--- src/rtl/match_code_packer.sv ---
// Turns each input word plus its comparator result into a variable-length codeword
// and packs the codewords MSB-first into 64-bit output words over valid/ready.
module match_code_packer #(
  parameter int INPUT_WORD = 32,
  parameter int DICT_ENTRY = 16,
  parameter int OUT_WORD   = 64,
  parameter int BUF_BITS   = 128
) (
  input  logic                          i_clk,
  input  logic                          i_reset,
  input  logic                          i_valid,
  output logic                          o_ready,
  input  logic [INPUT_WORD-1:0]         i_word,
  input  logic [1:0]                    i_type_matched,
  input  logic                          i_align,
  input  logic [$clog2(DICT_ENTRY)-1:0] i_location,
  input  logic                          i_last,
  output logic                          o_valid,
  input  logic                          i_ready,
  output logic [OUT_WORD-1:0]           o_data,
  output logic [6:0]                    o_nbits,
  output logic                          o_last
);

  localparam int LOC_W  = $clog2(DICT_ENTRY);
  localparam int CODE_W = INPUT_WORD + 2;
  localparam int LEN_W  = 6;
  localparam int FILL_W = $clog2(BUF_BITS + 1);
  localparam logic [FILL_W-1:0] OUT_FILL = FILL_W'(OUT_WORD);
  localparam logic [FILL_W-1:0] S1_LIMIT = FILL_W'(BUF_BITS - CODE_W);

  logic [CODE_W-1:0]   code_next;
  logic [LEN_W-1:0]    len_next;
  logic                s1_valid_reg;
  logic [CODE_W-1:0]   s1_code_reg;
  logic [LEN_W-1:0]    s1_len_reg;
  logic                s1_last_reg;
  logic [BUF_BITS-1:0] buf_reg, buf_next, buf_shift, append_bits;
  logic [FILL_W-1:0]   fill_reg, fill_next, fill_rem, drained;
  logic                last_pending_reg, last_pending_next;
  logic                s1_accept, s1_move, out_fire;

  // Codeword left-aligned in a CODE_W field; the zero check outranks the match type.
  always_comb begin
    code_next = '0;
    len_next  = LEN_W'(2);
    if (i_word != '0) begin
      case (i_type_matched)
        2'd3: begin
          code_next = {2'b10, i_location, {(CODE_W-2-LOC_W){1'b0}}};
          len_next  = LEN_W'(2 + LOC_W);
        end
        2'd2: begin
          code_next = {4'b1110, i_location, i_align, i_word[7:0], {(CODE_W-13-LOC_W){1'b0}}};
          len_next  = LEN_W'(13 + LOC_W);
        end
        2'd1: begin
          code_next = {4'b1100, i_location, i_align, i_word[15:0], {(CODE_W-21-LOC_W){1'b0}}};
          len_next  = LEN_W'(21 + LOC_W);
        end
        default: begin
          code_next = {2'b01, i_word};
          len_next  = LEN_W'(CODE_W);
        end
      endcase
    end
  end

  // Stage-1 code is held while the next block would mix into a pending final word.
  assign s1_move   = s1_valid_reg && !last_pending_reg && (fill_reg <= S1_LIMIT);
  assign o_ready   = !s1_valid_reg || s1_move;
  assign s1_accept = i_valid && o_ready;

  assign o_valid  = (fill_reg >= OUT_FILL) || (last_pending_reg && (fill_reg != '0));
  assign o_data   = buf_reg[BUF_BITS-1 -: OUT_WORD];
  assign o_nbits  = (fill_reg >= OUT_FILL) ? 7'(OUT_WORD) : 7'(fill_reg);
  assign o_last   = last_pending_reg && (fill_reg <= OUT_FILL);
  assign out_fire = o_valid && i_ready;

  always_comb begin
    drained     = out_fire ? ((fill_reg >= OUT_FILL) ? OUT_FILL : fill_reg) : '0;
    buf_shift   = out_fire ? (buf_reg << OUT_WORD) : buf_reg;
    fill_rem    = fill_reg - drained;
    // Bits below fill are always zero, so OR places the code right after the remainder.
    append_bits = {s1_code_reg, {(BUF_BITS-CODE_W){1'b0}}} >> fill_rem;
    buf_next    = s1_move ? (buf_shift | append_bits) : buf_shift;
    fill_next   = fill_rem + (s1_move ? FILL_W'(s1_len_reg) : '0);
    last_pending_next = (last_pending_reg && !(out_fire && o_last)) || (s1_move && s1_last_reg);
  end

  always_ff @(posedge i_clk) begin
    if (i_reset) begin
      s1_valid_reg     <= 1'b0;
      s1_code_reg      <= '0;
      s1_len_reg       <= '0;
      s1_last_reg      <= 1'b0;
      buf_reg          <= '0;
      fill_reg         <= '0;
      last_pending_reg <= 1'b0;
    end else begin
      if (s1_accept) begin
        s1_valid_reg <= 1'b1;
        s1_code_reg  <= code_next;
        s1_len_reg   <= len_next;
        s1_last_reg  <= i_last;
      end else if (s1_move) begin
        s1_valid_reg <= 1'b0;
      end
      buf_reg          <= buf_next;
      fill_reg         <= fill_next;
      last_pending_reg <= last_pending_next;
    end
  end

endmodule

--- config.mk ---
export PLATFORM = asap7
export DESIGN_NAME = match_code_packer
export DESIGN_NICKNAME = d
export VERILOG_FILES = /design/src/rtl/match_code_packer.sv
export SDC_FILE = /design/constraint.sdc
export NUM_CORES = 1
export LEC_CHECK = 0
export BUFFER_PORTS_ARGS = -buffer_cell BUFx4_ASAP7_75t_R
export CAP_MARGIN = 20
export CORE_ASPECT_RATIO = 2
export CORE_UTILIZATION = 50
export CORNER = BC
export DETAILED_ROUTE_END_ITERATION = 12
export GPL_TIMING_DRIVEN = 0
export PLACE_DENSITY = 0.7
export SETUP_SLACK_MARGIN = 2.0
export SYNTH_ARGS = -nofsm -noshare
export SYNTH_HDL_FRONTEND = slang
export SYNTH_SLANG_ARGS = --single-unit
--- constraint.sdc ---
# times in ps, capacitances in fF
create_clock -name i_clk -period 500 [get_ports i_clk]
set_clock_uncertainty 15 [all_clocks]
set_input_delay 150 -clock i_clk [delete_from_list [all_inputs] [get_ports i_clk]]
set_output_delay 150 -clock i_clk [all_outputs]
set_load 1 [all_outputs]
---- Word level (Yosys, flattened, before mapping) ----
Cells that the tools add are included.
storage, ports and cells
  register bits after elaboration ......... 179
  bits of input ports ..................... 44
  output and inout bits ................... 74
  word-level logic and storage cells ...... 47
cells by class
  add/sub/neg operators ................... 2
  order comparisons ....................... 3
  equality and inequality tests ........... 3
  shift-type cells ........................ 1
  mux-type cells .......................... 12
  bitwise logic cells ..................... 1
  reductions and logical operators ........ 18
operators with widths
  operator                                              number
  2-to-1 mux 128 bit                                    2
  OR 128 bit                                            1
  right shift 128 x 8 -> 128 bit                        1
  one-hot mux 34 bit (3 select lines)                   1
  2-to-1 mux 34 bit                                     1
  nonzero test 32 bit                                   1
  one-hot mux 6 bit (3 select lines)                    1
  <= comparator 8 x 7 -> 1 bit (second input constant)  2
  2-to-1 mux 8 bit                                      2
  2-to-1 mux 6 bit                                      2
  logical AND 1 bit                                     9
  adder 8 x 6 -> 8 bit                                  1
  >= comparator 8 x 7 -> 1 bit (second input constant)  1
  nonzero test 8 bit                                    1
  subtractor 8 bit                                      1
  2-to-1 mux 7 bit                                      1
  == test 2 bit (second input constant)                 2
  zero test 1 bit                                       3
  logical OR 1 bit                                      3
  == test 2 x 1 -> 1 bit (second input constant)        1
  2-to-1 mux 1 bit                                      2
  nonzero test 2 bit                                    1

---- Logic depth before layout (Yosys ltp) ----
Gate-level depths: netlist of run 1.
  depth after elaboration ................. 9
  gate-level depth with buffers ........... 12
  gate-level depth less buffers ........... 10

---- Least setup slack after synthesis of run 1 ----
OpenSTA, ideal clock, no wires.
  path type ............................... input to register
  from .................................... in i_ready
  to ...................................... reg fill_reg[7]
  setup time .............................. 15.1 ps
  data arrival time ....................... 385.2 ps
  data required time ...................... 469.9 ps
  slack ................................... 84.7 ps
  cell stages on the path ................. 11
  buffers on the path ..................... 2
  cell sequence ........................... BUFx2 -> INVx1 -> OA31x2 -> BUFx6f -> AND4x2 -> AO21x1 -> AO221x2 -> MAJx2 -> AO222x2 -> AND4x1 -> OA21x2
between the ends
  cells in the longest elaborated chain, start to end .. 4
RTL lines
  what                  RTL line  source
  start, declared       19        input logic i_ready,
  logical AND 1 bit     78        assign out_fire = o_valid && i_ready;
  2-to-1 mux 8 bit      81        drained = out_fire ? ((fill_reg >= OUT_FILL) ? OUT_FILL : fill_reg) : '0;
  subtractor 8 bit      83        fill_rem = fill_reg - drained;
  adder 8 x 6 -> 8 bit  87        fill_next = fill_rem + (s1_move ? FILL_W'(s1_len_reg) : '0);
  end signal, assigned  110       fill_reg <= fill_next;
  end, declared         39        logic [FILL_W-1:0] fill_reg, fill_next, fill_rem, drained;
No other way between the ends.
A chain may end at the register's enable or synchronous reset.

---- Final worst setup path of run 1 ----
  from .................................... reg fill_reg[4]
  to ...................................... out o_valid
between the ends
  cells in the longest elaborated chain, start to end .. 3
  elaborated cells on any way between the ends .. 4
  classes of those cells .................. 1 x order compare; 3 x reduce/logical
RTL lines
  what                                                                                  RTL line  source
  parallel branches: the longest is 2 deep, another holds >= comparator 8 x 7 -> 1 bit  n/a
  logical OR 1 bit *                                                                    74        assign o_valid = (fill_reg >= OUT_FILL) || (last_pending_reg && (fill_reg != '0));
  end, declared                                                                         18        output logic o_valid,
Every way passes the cells marked *.

==> run summary, run 1 <==
status - completed
power per cell area - 7770 mW/mm^2
# Post-CTS Setup Buffers - 0
NetSw - 0.464 mW
post-route insts no fill - 1,954
layer with the highest usage - M3
final instance area - 215 um^2
vias in the first global route - 14,541
Comb pwr share - 0.222
M2 Use GR - 0.237
Tightest Pin Transition - 72.0 ps
Tot Pwr - 1.67 mW
cts hold-fix bufs - 0
M3 routed WL - 3490 um
# diodes - 0
r2r setup slk - 149 ps
Synth Register Bits - 178
CP Launch Type - register
Worst EP arrival - 307 ps
DRT iter0 DRCs - 398
Critical Path Most Common Cell - BUFx2
syn_area_per_cell - 0.117 um^2
Slew headroom - 0.775
M4 wire len - 473 um
post-synthesis sequential area ratio - 0.275
Initial Util - 0.507
Final min period - 472 ps
Inst Count DP - 1,922
critical path class - register to output pin
num rows - 101
Synthesized Nets - 1,651
TritonCTS Buffers - 17
M2 WL - 1570 um
Area after DPL - 206 um^2
CTS tree - done
die height - 29.5 um
ratio of cells with drive above 1 in the final layout - 0.425
Seq pwr share - 0.347
Nets - 1,783
M4 Resource Use GR - 0.0293
routed len/inst - 3.18 um
GRT overflow - 0
Internal Power - 1.21 mW
max reg flops - 128
Buf+Inv Stages, Crit Path - 4
setup TNS - 0 ps
max-cap viol count - 0
largest net degree at the start of global routing - 17
Ports - 118
Layout area overhead - 14.0%
RSZ-0062 raised after global routing - no
Max rail drop VDD - 3.69 mV
min-delay worst type - register to register
Synth async-reset ratio - 0
overall routed net length - 6220 um
dpl hpwl - 5210 um
1st-pass router iterations - 6
gpl congestion - 0.693
worst hold margin - 28.9 ps
Vias/cell - 8.19
H-tree lvl count - 4
CP top delay family - buffers and inverters
antenna-violating nets left - 0
crit-path max FO - 10
PostCTS Resize Cnt - 0
Clock power frac - 0.432
DP Worst Slack - 50.7 ps
clock slew at reported path FFs - 12 ps
Slew Limit Fails - 0
# port buffers - 113
die area - 464 um^2
Worst-Skew Late Latency - 66 ps
M3 usage - 0.383
Distinct cells, synth - 41
# DRC - 0
Tot GR Track Use - 0.159
final hold violation count - 0
WP data required - 335 ps
Syn Inst Count - 1,607
clk sinks - 178
CP max stage cell - DFFHQNx1
Clock Tree Buf Depth - 2
switching share of power - 0.278
first-pass GRT wire length - 8670 um
fin util - 0.578
Top FF cell, synth - DFFHQNx1
Via Count - 16,010
final setup vio count - 0
Max stage delay on crit path - 54 ps
clock root cell - BUFx8
Cell Area, Synth - 189 um^2
critical-path cell list - AND4x1 -> NAND2x1 -> AO21x1 -> BUFx2 -> BUFx2 -> BUFx2 -> BUFx4
leakage power - 150 nW
Final Cycle Share - 0.944
die width - 15.7 um
final setup margin - 27.9 ps
core area - 373 um^2
Ys Warns - 1
crit end category - output pin
fmax - 2120 MHz
-- power groups by stage --
stage,registers [mW],clock network [mW],logic [mW]
3_3_place_gp,0.596,0,0.363
6_report,0.580,0.721,0.370
2_1_floorplan,0.594,0,0.283
4_1_cts,0.580,0.722,0.365
5_1_grt,0.581,0.735,0.378
3_5_place_dp,0.596,0,0.365
-- placed cells by master (no fill, tap or decap), types with 30 or more instances in the layout --
cell type and count:
AO21x1 139, INVx1 112, NAND2x1 30, OA21x2 102
BUFx4 114, OR3x1 144, BUFx2 191, OA211x2 42
AND3x1 157, DFFHQNx1 178, AND2x2 158, NOR2x1 62
AO221x1 33, AOI21x1 42
-- synthesized netlist by cell type, types with 3 or more instances --
library cell	n	area (um^2)
NOR2x1	62	5.42
NOR3x1	9	1.44
AND3x1	157	13.7
AO222x2	3	0.525
AO221x1	33	4.81
BUFx2	191	13.9
OAI22x1	27	3.94
OA31x2	15	3.28
OA222x2	8	1.40
NAND3x1	4	0.642
OA22x2	13	1.90
OA21x2	102	10.4
AND4x1	3	0.306
INVx1	112	4.90
BUFx3	5	0.437
OR2x2	27	2.36
AO32x1	4	0.467
OR3x1	144	12.6
AOI21x1	42	4.90
MAJx2	3	0.394
AOI221x1	18	3.67
AND2x2	158	13.8
OAI21x1	10	1.17
DFFHQNx1	178	51.9
AOI211x1	15	2.62
NAND2x1	30	2.62
OA211x2	42	4.90
AO21x1	139	12.2
XNOR2x2	10	1.60
AO31x2	12	2.80
OR4x1	16	1.63
OR5x1	4	0.467
-- final timing paths --
check,cells past startpoint,startpoint,end
max,7,fill_reg[4],o_valid
min,2,buf_reg[30],buf_reg[30]
max reg2reg,9,last_pending_reg,buf_reg[68]
min reg2reg,2,buf_reg[30],buf_reg[30]
-- cells by family after synthesis --
group           synth area share
compound gates             0.315
buf+inv                    0.105
fa+ha+maj                0.00209
simple gates               0.293
flops                      0.275
xor+xnor                  0.0102
-- cell type report --
type                            instances  area, um^2
Multi-Input combinational cell       1117         117
Sequential cell                       178        51.9
Tap cell                              202        5.89
Inverter                              113        5.00
Fill cell                            2176         157
Buffer                                199        14.8
Clock inverter                          7        1.18
Timing Repair Buffer                  113        11.5
Clock buffer                           25        7.79
-- metal layers --
| layer | up-vias | part of all wire |
|---|---|---|
| M4 | 320 | 0.076 |
| M3 | 1120 | 0.56 |
| M1 | 5911 | - |
| M2 | 8637 | 0.25 |
| M6 | 10 | 0.0018 |
| M7 | - | 0.0069 |
| M5 | 12 | 0.10 |
-- worst min-delay path, stage by stage, from the launching register on --
cell      delay, ps
DFFHQNx1         37
OR3x1            13
OAI21x1           6
No activity file was read; power rests on OpenSTA's default activity.
==> run 2, diff against run 1 <==
--- a/config.mk
+++ b/config.mk
@@ -5,9 +5,10 @@
 export SDC_FILE = /design/constraint.sdc
 export NUM_CORES = 1
 export LEC_CHECK = 0
+export ABC_AREA = 1
 export BUFFER_PORTS_ARGS = -buffer_cell BUFx4_ASAP7_75t_R
 export CAP_MARGIN = 20
-export CORE_ASPECT_RATIO = 2
+export CORE_ASPECT_RATIO = 0.5
 export CORE_UTILIZATION = 50
 export CORNER = BC
 export DETAILED_ROUTE_END_ITERATION = 12
==> run 2 against run 1 <==
Compared with the run above: critical path depth increased by 1; count of clock-buffer cells in the layout decreased by 2; via count increased by 1.6%; global-route usage decreased by 2.1 points; synthesized cell count increased by 5.9%; area after synthesis increased by 5.1%; die area increased by 4.6%; setup slack improved by 34 ps; critical endpoint unchanged; largest power group unchanged; highest routed layer is now M6.
==> run summary, run 2 <==
status - completed (unchanged)
M2 WL - 2130 um (was 1570 um)
Clock Tree Buf Depth - 2 (unchanged)
Cell Area, Synth - 198 um^2 (was 189 um^2)
# DRC - 0 (unchanged)
M4 wire len - 828 um (was 473 um)
dpl hpwl - 4540 um (was 5210 um)
max reg flops - 128 (unchanged)
Final Cycle Share - 0.876 (was 0.944)
crit end category - output pin (unchanged)
Syn Inst Count - 1,702 (was 1,607)
CP Launch Type - register (unchanged)
final setup margin - 62.0 ps (was 27.9 ps)
PostCTS Resize Cnt - 0 (unchanged)
first-pass GRT wire length - 8110 um (was 8670 um)
# Post-CTS Setup Buffers - 0 (unchanged)
layer with the highest usage - M2 (was M3)
M2 Use GR - 0.348 (was 0.237)
final hold violation count - 0 (unchanged)
cts hold-fix bufs - 0 (unchanged)
leading area contributor after synthesis - DFFHQNx1 (unchanged)
GRT overflow - 0 (unchanged)
Buf+Inv Stages, Crit Path - 4 (unchanged)
commonest cells in the synthesized netlist - AOI21x1, OAI21x1, INVx1, DFFHQNx1, BUFx2 (was BUFx2, DFFHQNx1, AND2x2, AND3x1, OR3x1)
setup TNS - 0 ps (unchanged)
Synthesized Nets - 1,746 (was 1,651)
syn_area_per_cell - 0.117 um^2 (about the same)
clock slew at reported path FFs - 17 ps (was 12 ps)
CTS tree - done (unchanged)
Synth async-reset ratio - 0 (unchanged)
clock root cell - BUFx8 (unchanged)
Top FF cell, synth - DFFHQNx1 (unchanged)
# port buffers - 116 (was 113)
top-area cell type share of the netlist area - 0.262 (was 0.275)
M3 routed WL - 2430 um (was 3490 um)
leakage power - 145 nW (was 150 nW)
M3 usage - 0.248 (was 0.383)
power per cell area - 7000 mW/mm^2 (was 7770 mW/mm^2)
DP Worst Slack - 86.8 ps (was 50.7 ps)
Initial Util - 0.512 (was 0.507)
Max stage delay on crit path - 34 ps (was 54 ps)
num rows - 51 (was 101)
H-tree lvl count - 4 (unchanged)
M4 Resource Use GR - 0.0592 (was 0.0293)
crit-path max FO - 10 (unchanged)
die height - 16.1 um (was 29.5 um)
RSZ-0062 raised after global routing - no (unchanged)
post-synthesis sequential area ratio - 0.262 (was 0.275)
Slew headroom - 0.748 (was 0.775)
DRT iter0 DRCs - 307 (was 398)
Tightest Pin Transition - 80.6 ps (was 72.0 ps)
max-cap viol count - 0 (unchanged)
CP max stage cell - DFFHQNx1 (unchanged)
final setup vio count - 0 (unchanged)
die width - 30.2 um (was 15.7 um)
critical path class - register to output pin (unchanged)
die area - 485 um^2 (was 464 um^2)
fmax - 2280 MHz (was 2120 MHz)
gpl congestion - 0.693 (about the same)
commonest non-fill, non-tap cell in the layout - AOI21x1 (was BUFx2)
# diodes - 0 (unchanged)
WP data required - 335 ps (about the same)
min-delay worst type - register to register (unchanged)
Distinct cells, synth - 36 (was 41)
CP top delay family - buffers and inverters (unchanged)
largest net degree at the start of global routing - 17 (unchanged)
overall routed net length - 5480 um (was 6220 um)
vias in the first global route - 13,805 (was 14,541)
antenna-violating nets left - 0 (unchanged)
routed len/inst - 2.77 um (was 3.18 um)
Final min period - 438 ps (was 472 ps)
Nets - 1,881 (was 1,783)
TritonCTS Buffers - 17 (unchanged)
commonest non-fill, non-tap cells in the layout - AOI21x1, OAI21x1, INVx1 (was BUFx2, DFFHQNx1, AND2x2)
critical-path cell list - BUFx3 -> AND2x2 -> NAND2x1 -> OAI21x1 -> NAND2x1 -> BUFx2 -> BUFx2 -> BUFx4 (was AND4x1 -> NAND2x1 -> AO21x1 -> BUFx2 -> BUFx2 -> BUFx2 -> BUFx4)
Ys Warns - 1 (unchanged)
Layout area overhead - 11.8% (was 14.0%)
core area - 387 um^2 (was 373 um^2)
Max rail drop VDD - 3.78 mV (was 3.69 mV)
Synth Register Bits - 178 (unchanged)
Vias/cell - 8.22 (was 8.19)
largest cells by area after synthesis - DFFHQNx1, AOI21x1, OAI21x1 (was DFFHQNx1, BUFx2, AND2x2)
Ports - 118 (unchanged)
clk sinks - 178 (unchanged)
1st-pass router iterations - 4 (was 6)
Slew Limit Fails - 0 (unchanged)
Via Count - 16,260 (was 16,010)
ratio of cells with drive above 1 in the final layout - 0.252 (was 0.425)
Worst EP arrival - 273 ps (was 307 ps)
Tot GR Track Use - 0.137 (was 0.159)
cell with the most instances after synthesis - AOI21x1 (was BUFx2)
Worst-Skew Late Latency - 64 ps (was 66 ps)
[run 2: cell types whose count changed in the layout (fill, tap and decap cells not counted), sizes merged, moves of 23 or more]
cell	change
INV	+81
NAND3	+30
AOI21	+266
OA211	-23
OR2	-25
OAI21	+219
AND2	-124
AND3	-65
NAND2	+69
OR3	-142
OA21	-63
OAI22	-27
[run 2: where the power goes]
| group | internal (mW) | switching [mW] | total, mW |
|---|---|---|---|
| clock network | 0.398 | 0.260 | 0.658 |
| registers | 0.565 | 0.00902 | 0.574 |
| logic | 0.120 | 0.202 | 0.322 |
[run 2: worst paths after layout]
path,start,end,slack (ps),cells past startpoint
max,fill_reg[0],o_valid,62,8
min,buf_reg[45],buf_reg[45],31,2
max reg2reg,fill_reg[4],buf_reg[75],148,14
min reg2reg,buf_reg[45],buf_reg[45],31,2
[run 2: layout make-up]
cell class | instances | area, um^2
multi-input cells | 1139 | 123
clock inverters | 9 | 1.21
repair buffers | 116 | 11.8
plain buffers | 194 | 15.1
fillers | 2306 | 165
inverters | 191 | 8.46
well taps | 128 | 3.73
flip-flops and latches | 178 | 51.9
clock buffers | 23 | 6.68
[run 2: metal layers]
layer,part of all wire,vias to the layer above
M7,0,-
M2,0.39,8858
M6,0.0024,0
M5,0.015,13
M3,0.44,1202
M4,0.15,135
M1,-,6052
[run 2: metrics by stage]
stage                     hold WS, ps  power [mW]  utilization  area (um^2)  cells
after CTS                        30.8        1.55        0.573          222   1978
after global placement           30.0       0.908        0.552          214   1946
after floorplan                  29.1       0.840            -          198   1702
final                            30.8        1.55        0.573          222   1978
after global routing             32.3        1.58        0.573          222   1978
after detailed placement         30.4       0.910        0.552          214   1946
[run 2: worst min-delay path, delay by kind of cell, from the launching register on]
family / cells / cell delay [ps]
AOI/OAI and AO/OA: 2 / 20
DFF: 1 / 38
[run 2: kinds of logic after synthesis]
| family | Yosys count | synth area share |
|---|---|---|
| xor+xnor | 5 | 0.00404 |
| compound gates | 786 | 0.444 |
| buf+inv | 385 | 0.119 |
| simple gates | 346 | 0.170 |
| flops | 178 | 0.262 |
| fa+ha+maj | 2 | 0.00132 |
==> run 3, diff against run 2 <==
--- a/config.mk
+++ b/config.mk
@@ -5,15 +5,13 @@
 export SDC_FILE = /design/constraint.sdc
 export NUM_CORES = 1
 export LEC_CHECK = 0
-export ABC_AREA = 1
 export BUFFER_PORTS_ARGS = -buffer_cell BUFx4_ASAP7_75t_R
 export CAP_MARGIN = 20
 export CORE_ASPECT_RATIO = 0.5
-export CORE_UTILIZATION = 50
+export CORE_UTILIZATION = 35
 export CORNER = BC
 export DETAILED_ROUTE_END_ITERATION = 12
 export GPL_TIMING_DRIVEN = 0
-export PLACE_DENSITY = 0.7
 export SETUP_SLACK_MARGIN = 2.0
 export SYNTH_ARGS = -nofsm -noshare
 export SYNTH_HDL_FRONTEND = slang
==> run 3 against run 2 <==
Compared with the run above: first-iteration DRC count rose by 29%; final cell count fell by 3.8%; via count rose by 0.13%; largest power group unchanged; largest cell class unchanged; count of clock-buffer cells in the layout did not move.
==> run summary, run 3 (same netlist as run 1, synthesis figures left out) <==
crit-path max FO - 10 (unchanged)
Final Cycle Share - 0.943 (was 0.876)
final hold violation count - 0 (unchanged)
Layout area overhead - 12.7% (was 11.8%)
clock root cell - BUFx8 (unchanged)
die area - 642 um^2 (was 485 um^2)
Tot GR Track Use - 0.113 (was 0.137)
Clock Tree Buf Depth - 2 (unchanged)
min-delay worst type - register to register (unchanged)
final setup vio count - 0 (unchanged)
Final min period - 471 ps (was 438 ps)
Max rail drop VDD - 3.80 mV (was 3.78 mV)
Critical R2R Capture - buf_reg[103] (was buf_reg[75])
leakage power - 149 nW (was 145 nW)
Hold Crit Start - buf_reg[22] (was buf_reg[45])
Vias/cell - 8.56 (was 8.22)
clk sinks - 178 (unchanged)
clock slew at reported path FFs - 12 ps (was 17 ps)
TritonCTS Buffers - 17 (unchanged)
Worst EP arrival - 306 ps (was 273 ps)
Initial Util - 0.355 (was 0.512)
Slew Limit Fails - 0 (unchanged)
ratio of cells with drive above 1 in the final layout - 0.425 (was 0.252)
CP Launch Type - register (unchanged)
DRT iter0 DRCs - 395 (was 307)
num rows - 60 (was 51)
GRT overflow - 0 (unchanged)
Clock power frac - 0.398 (was 0.424)
core area - 531 um^2 (was 387 um^2)
first-pass GRT wire length - 8770 um (was 8110 um)
die height - 18.4 um (was 16.1 um)
Tightest Pin Transition - 72.3 ps (was 80.6 ps)
commonest non-fill, non-tap cells in the layout - BUFx2, DFFHQNx1, AND2x2 (was AOI21x1, OAI21x1, INVx1)
Ports - 118 (unchanged)
PostCTS Resize Cnt - 0 (unchanged)
max-cap viol count - 0 (unchanged)
Tot Pwr - 1.58 mW (was 1.55 mW)
NetSw - 0.476 mW (was 0.471 mW)
CP Capture Point - o_valid (unchanged)
Comb pwr share - 0.234 (was 0.207)
critical path class - register to output pin (unchanged)
length in cells of the worst reg-to-reg path - 12 (was 14)
CP startpoint - fill_reg[4] (was fill_reg[0])
cts hold-fix bufs - 0 (unchanged)
# port buffers - 113 (was 116)
commonest non-fill, non-tap cell in the layout - BUFx2 (was AOI21x1)
gpl congestion - 0.660 (was 0.693)
CTS tree - done (unchanged)
Internal Power - 1.11 mW (was 1.08 mW)
largest net degree at the start of global routing - 17 (unchanged)
WP data required - 335 ps (about the same)
Slew headroom - 0.774 (was 0.748)
routed len/inst - 3.27 um (was 2.77 um)
Seq pwr share - 0.367 (was 0.369)
# Post-CTS Setup Buffers - 0 (unchanged)
Worst-Skew Late Latency - 63 ps (was 64 ps)
switching share of power - 0.301 (was 0.303)
worst flop-to-flop path startpoint - fill_reg[6] (was fill_reg[4])
antenna-violating nets left - 0 (unchanged)
fmax - 2120 MHz (was 2280 MHz)
Nets - 1,783 (was 1,881)
# diodes - 0 (unchanged)
RSZ-0062 raised after global routing - no (unchanged)
crit end category - output pin (unchanged)
max reg flops - 128 (unchanged)
# DRC - 0 (unchanged)
die width - 34.8 um (was 30.2 um)
H-tree lvl count - 4 (unchanged)
vias in the first global route - 13,902 (was 13,805)
r2r setup slk - 165 ps (was 148 ps)
setup TNS - 0 ps (unchanged)
dpl hpwl - 4880 um (was 4540 um)
1st-pass router iterations - 6 (was 4)
status - completed (unchanged)
overall routed net length - 6220 um (was 5480 um)
Via Count - 16,281 (was 16,260)
power per cell area - 7430 mW/mm^2 (was 7000 mW/mm^2)
run 3: cell count changes in the layout (fill, tap and decap cells not counted), moves of 64 or more:
cell | before | now
AND3x1 | 92 | 157
OR3x1 | 2 | 144
AND2x2 | 34 | 158
INVx1 | 186 | 112
AOI21x1 | 308 | 42
NAND2x1 | 94 | 30
OAI21x1 | 229 | 10
run 3: metrics by stage:
stage | util | hold slack [ps] | cells | setup slack [ps] | cell area (um^2)
after global routing | 0.401 | 31.2 | 1903 | 22.1 | 213
final | 0.401 | 30.2 | 1903 | 28.6 | 213
after floorplan | - | 26.0 | 1607 | 84.7 | 189
after global placement | 0.386 | 29.5 | 1871 | 58.7 | 205
after CTS | 0.401 | 29.8 | 1903 | 33.3 | 213
after detailed placement | 0.386 | 29.4 | 1871 | 58.5 | 205
run 3: how the worst min path moves through the flow:
stage | cells after the start | end | slack [ps]
3_5_place_dp | 2 | buf_reg[22] | 29
2_1_floorplan | 2 | buf_reg[30] | 26
6_report | 2 | buf_reg[22] | 30
4_1_cts | 2 | buf_reg[22] | 30
3_3_place_gp | 2 | buf_reg[22] | 30
5_1_grt | 2 | buf_reg[21] | 31
run 3: power by group through the flow:
stage          combinational [mW]  clock, mW  sequential [mW]
6_report                    0.370      0.630            0.580
5_1_grt                     0.381      0.645            0.581
2_1_floorplan               0.283          0            0.594
4_1_cts                     0.366      0.629            0.581
3_3_place_gp                0.365          0            0.597
3_5_place_dp                0.366          0            0.597
run 3: area by class of cell:
| cell class | count | area, um^2 |
|---|---|---|
| Clock inverter | 9 | 1.90 |
| Timing Repair Buffer | 113 | 11.5 |
| Inverter | 113 | 5.00 |
| Multi-Input combinational cell | 1117 | 117 |
| Sequential cell | 178 | 51.9 |
| Clock buffer | 23 | 6.15 |
| Tap cell | 151 | 4.40 |
| Fill cell | 2835 | 318 |
| Buffer | 199 | 14.8 |
run 3: layer usage:
metal / global-route usage / up-vias / wire length, um
M7: 0 / - / 0
M6: 0 / 0 / 0
M5: 0.0212 / 2 / 155
M4: 0.0401 / 159 / 788
M3: 0.219 / 1214 / 2860
M2: 0.273 / 8995 / 2420
M1: - / 5911 / -
run 3: worst max-delay path, stage by stage, from the launching register on:
cell	delay, ps
DFFHQNx1	52
AND4x1	30
NAND2x1	16
AO21x1	23
BUFx2	28
BUFx2	31
BUFx2	30
BUFx4	26
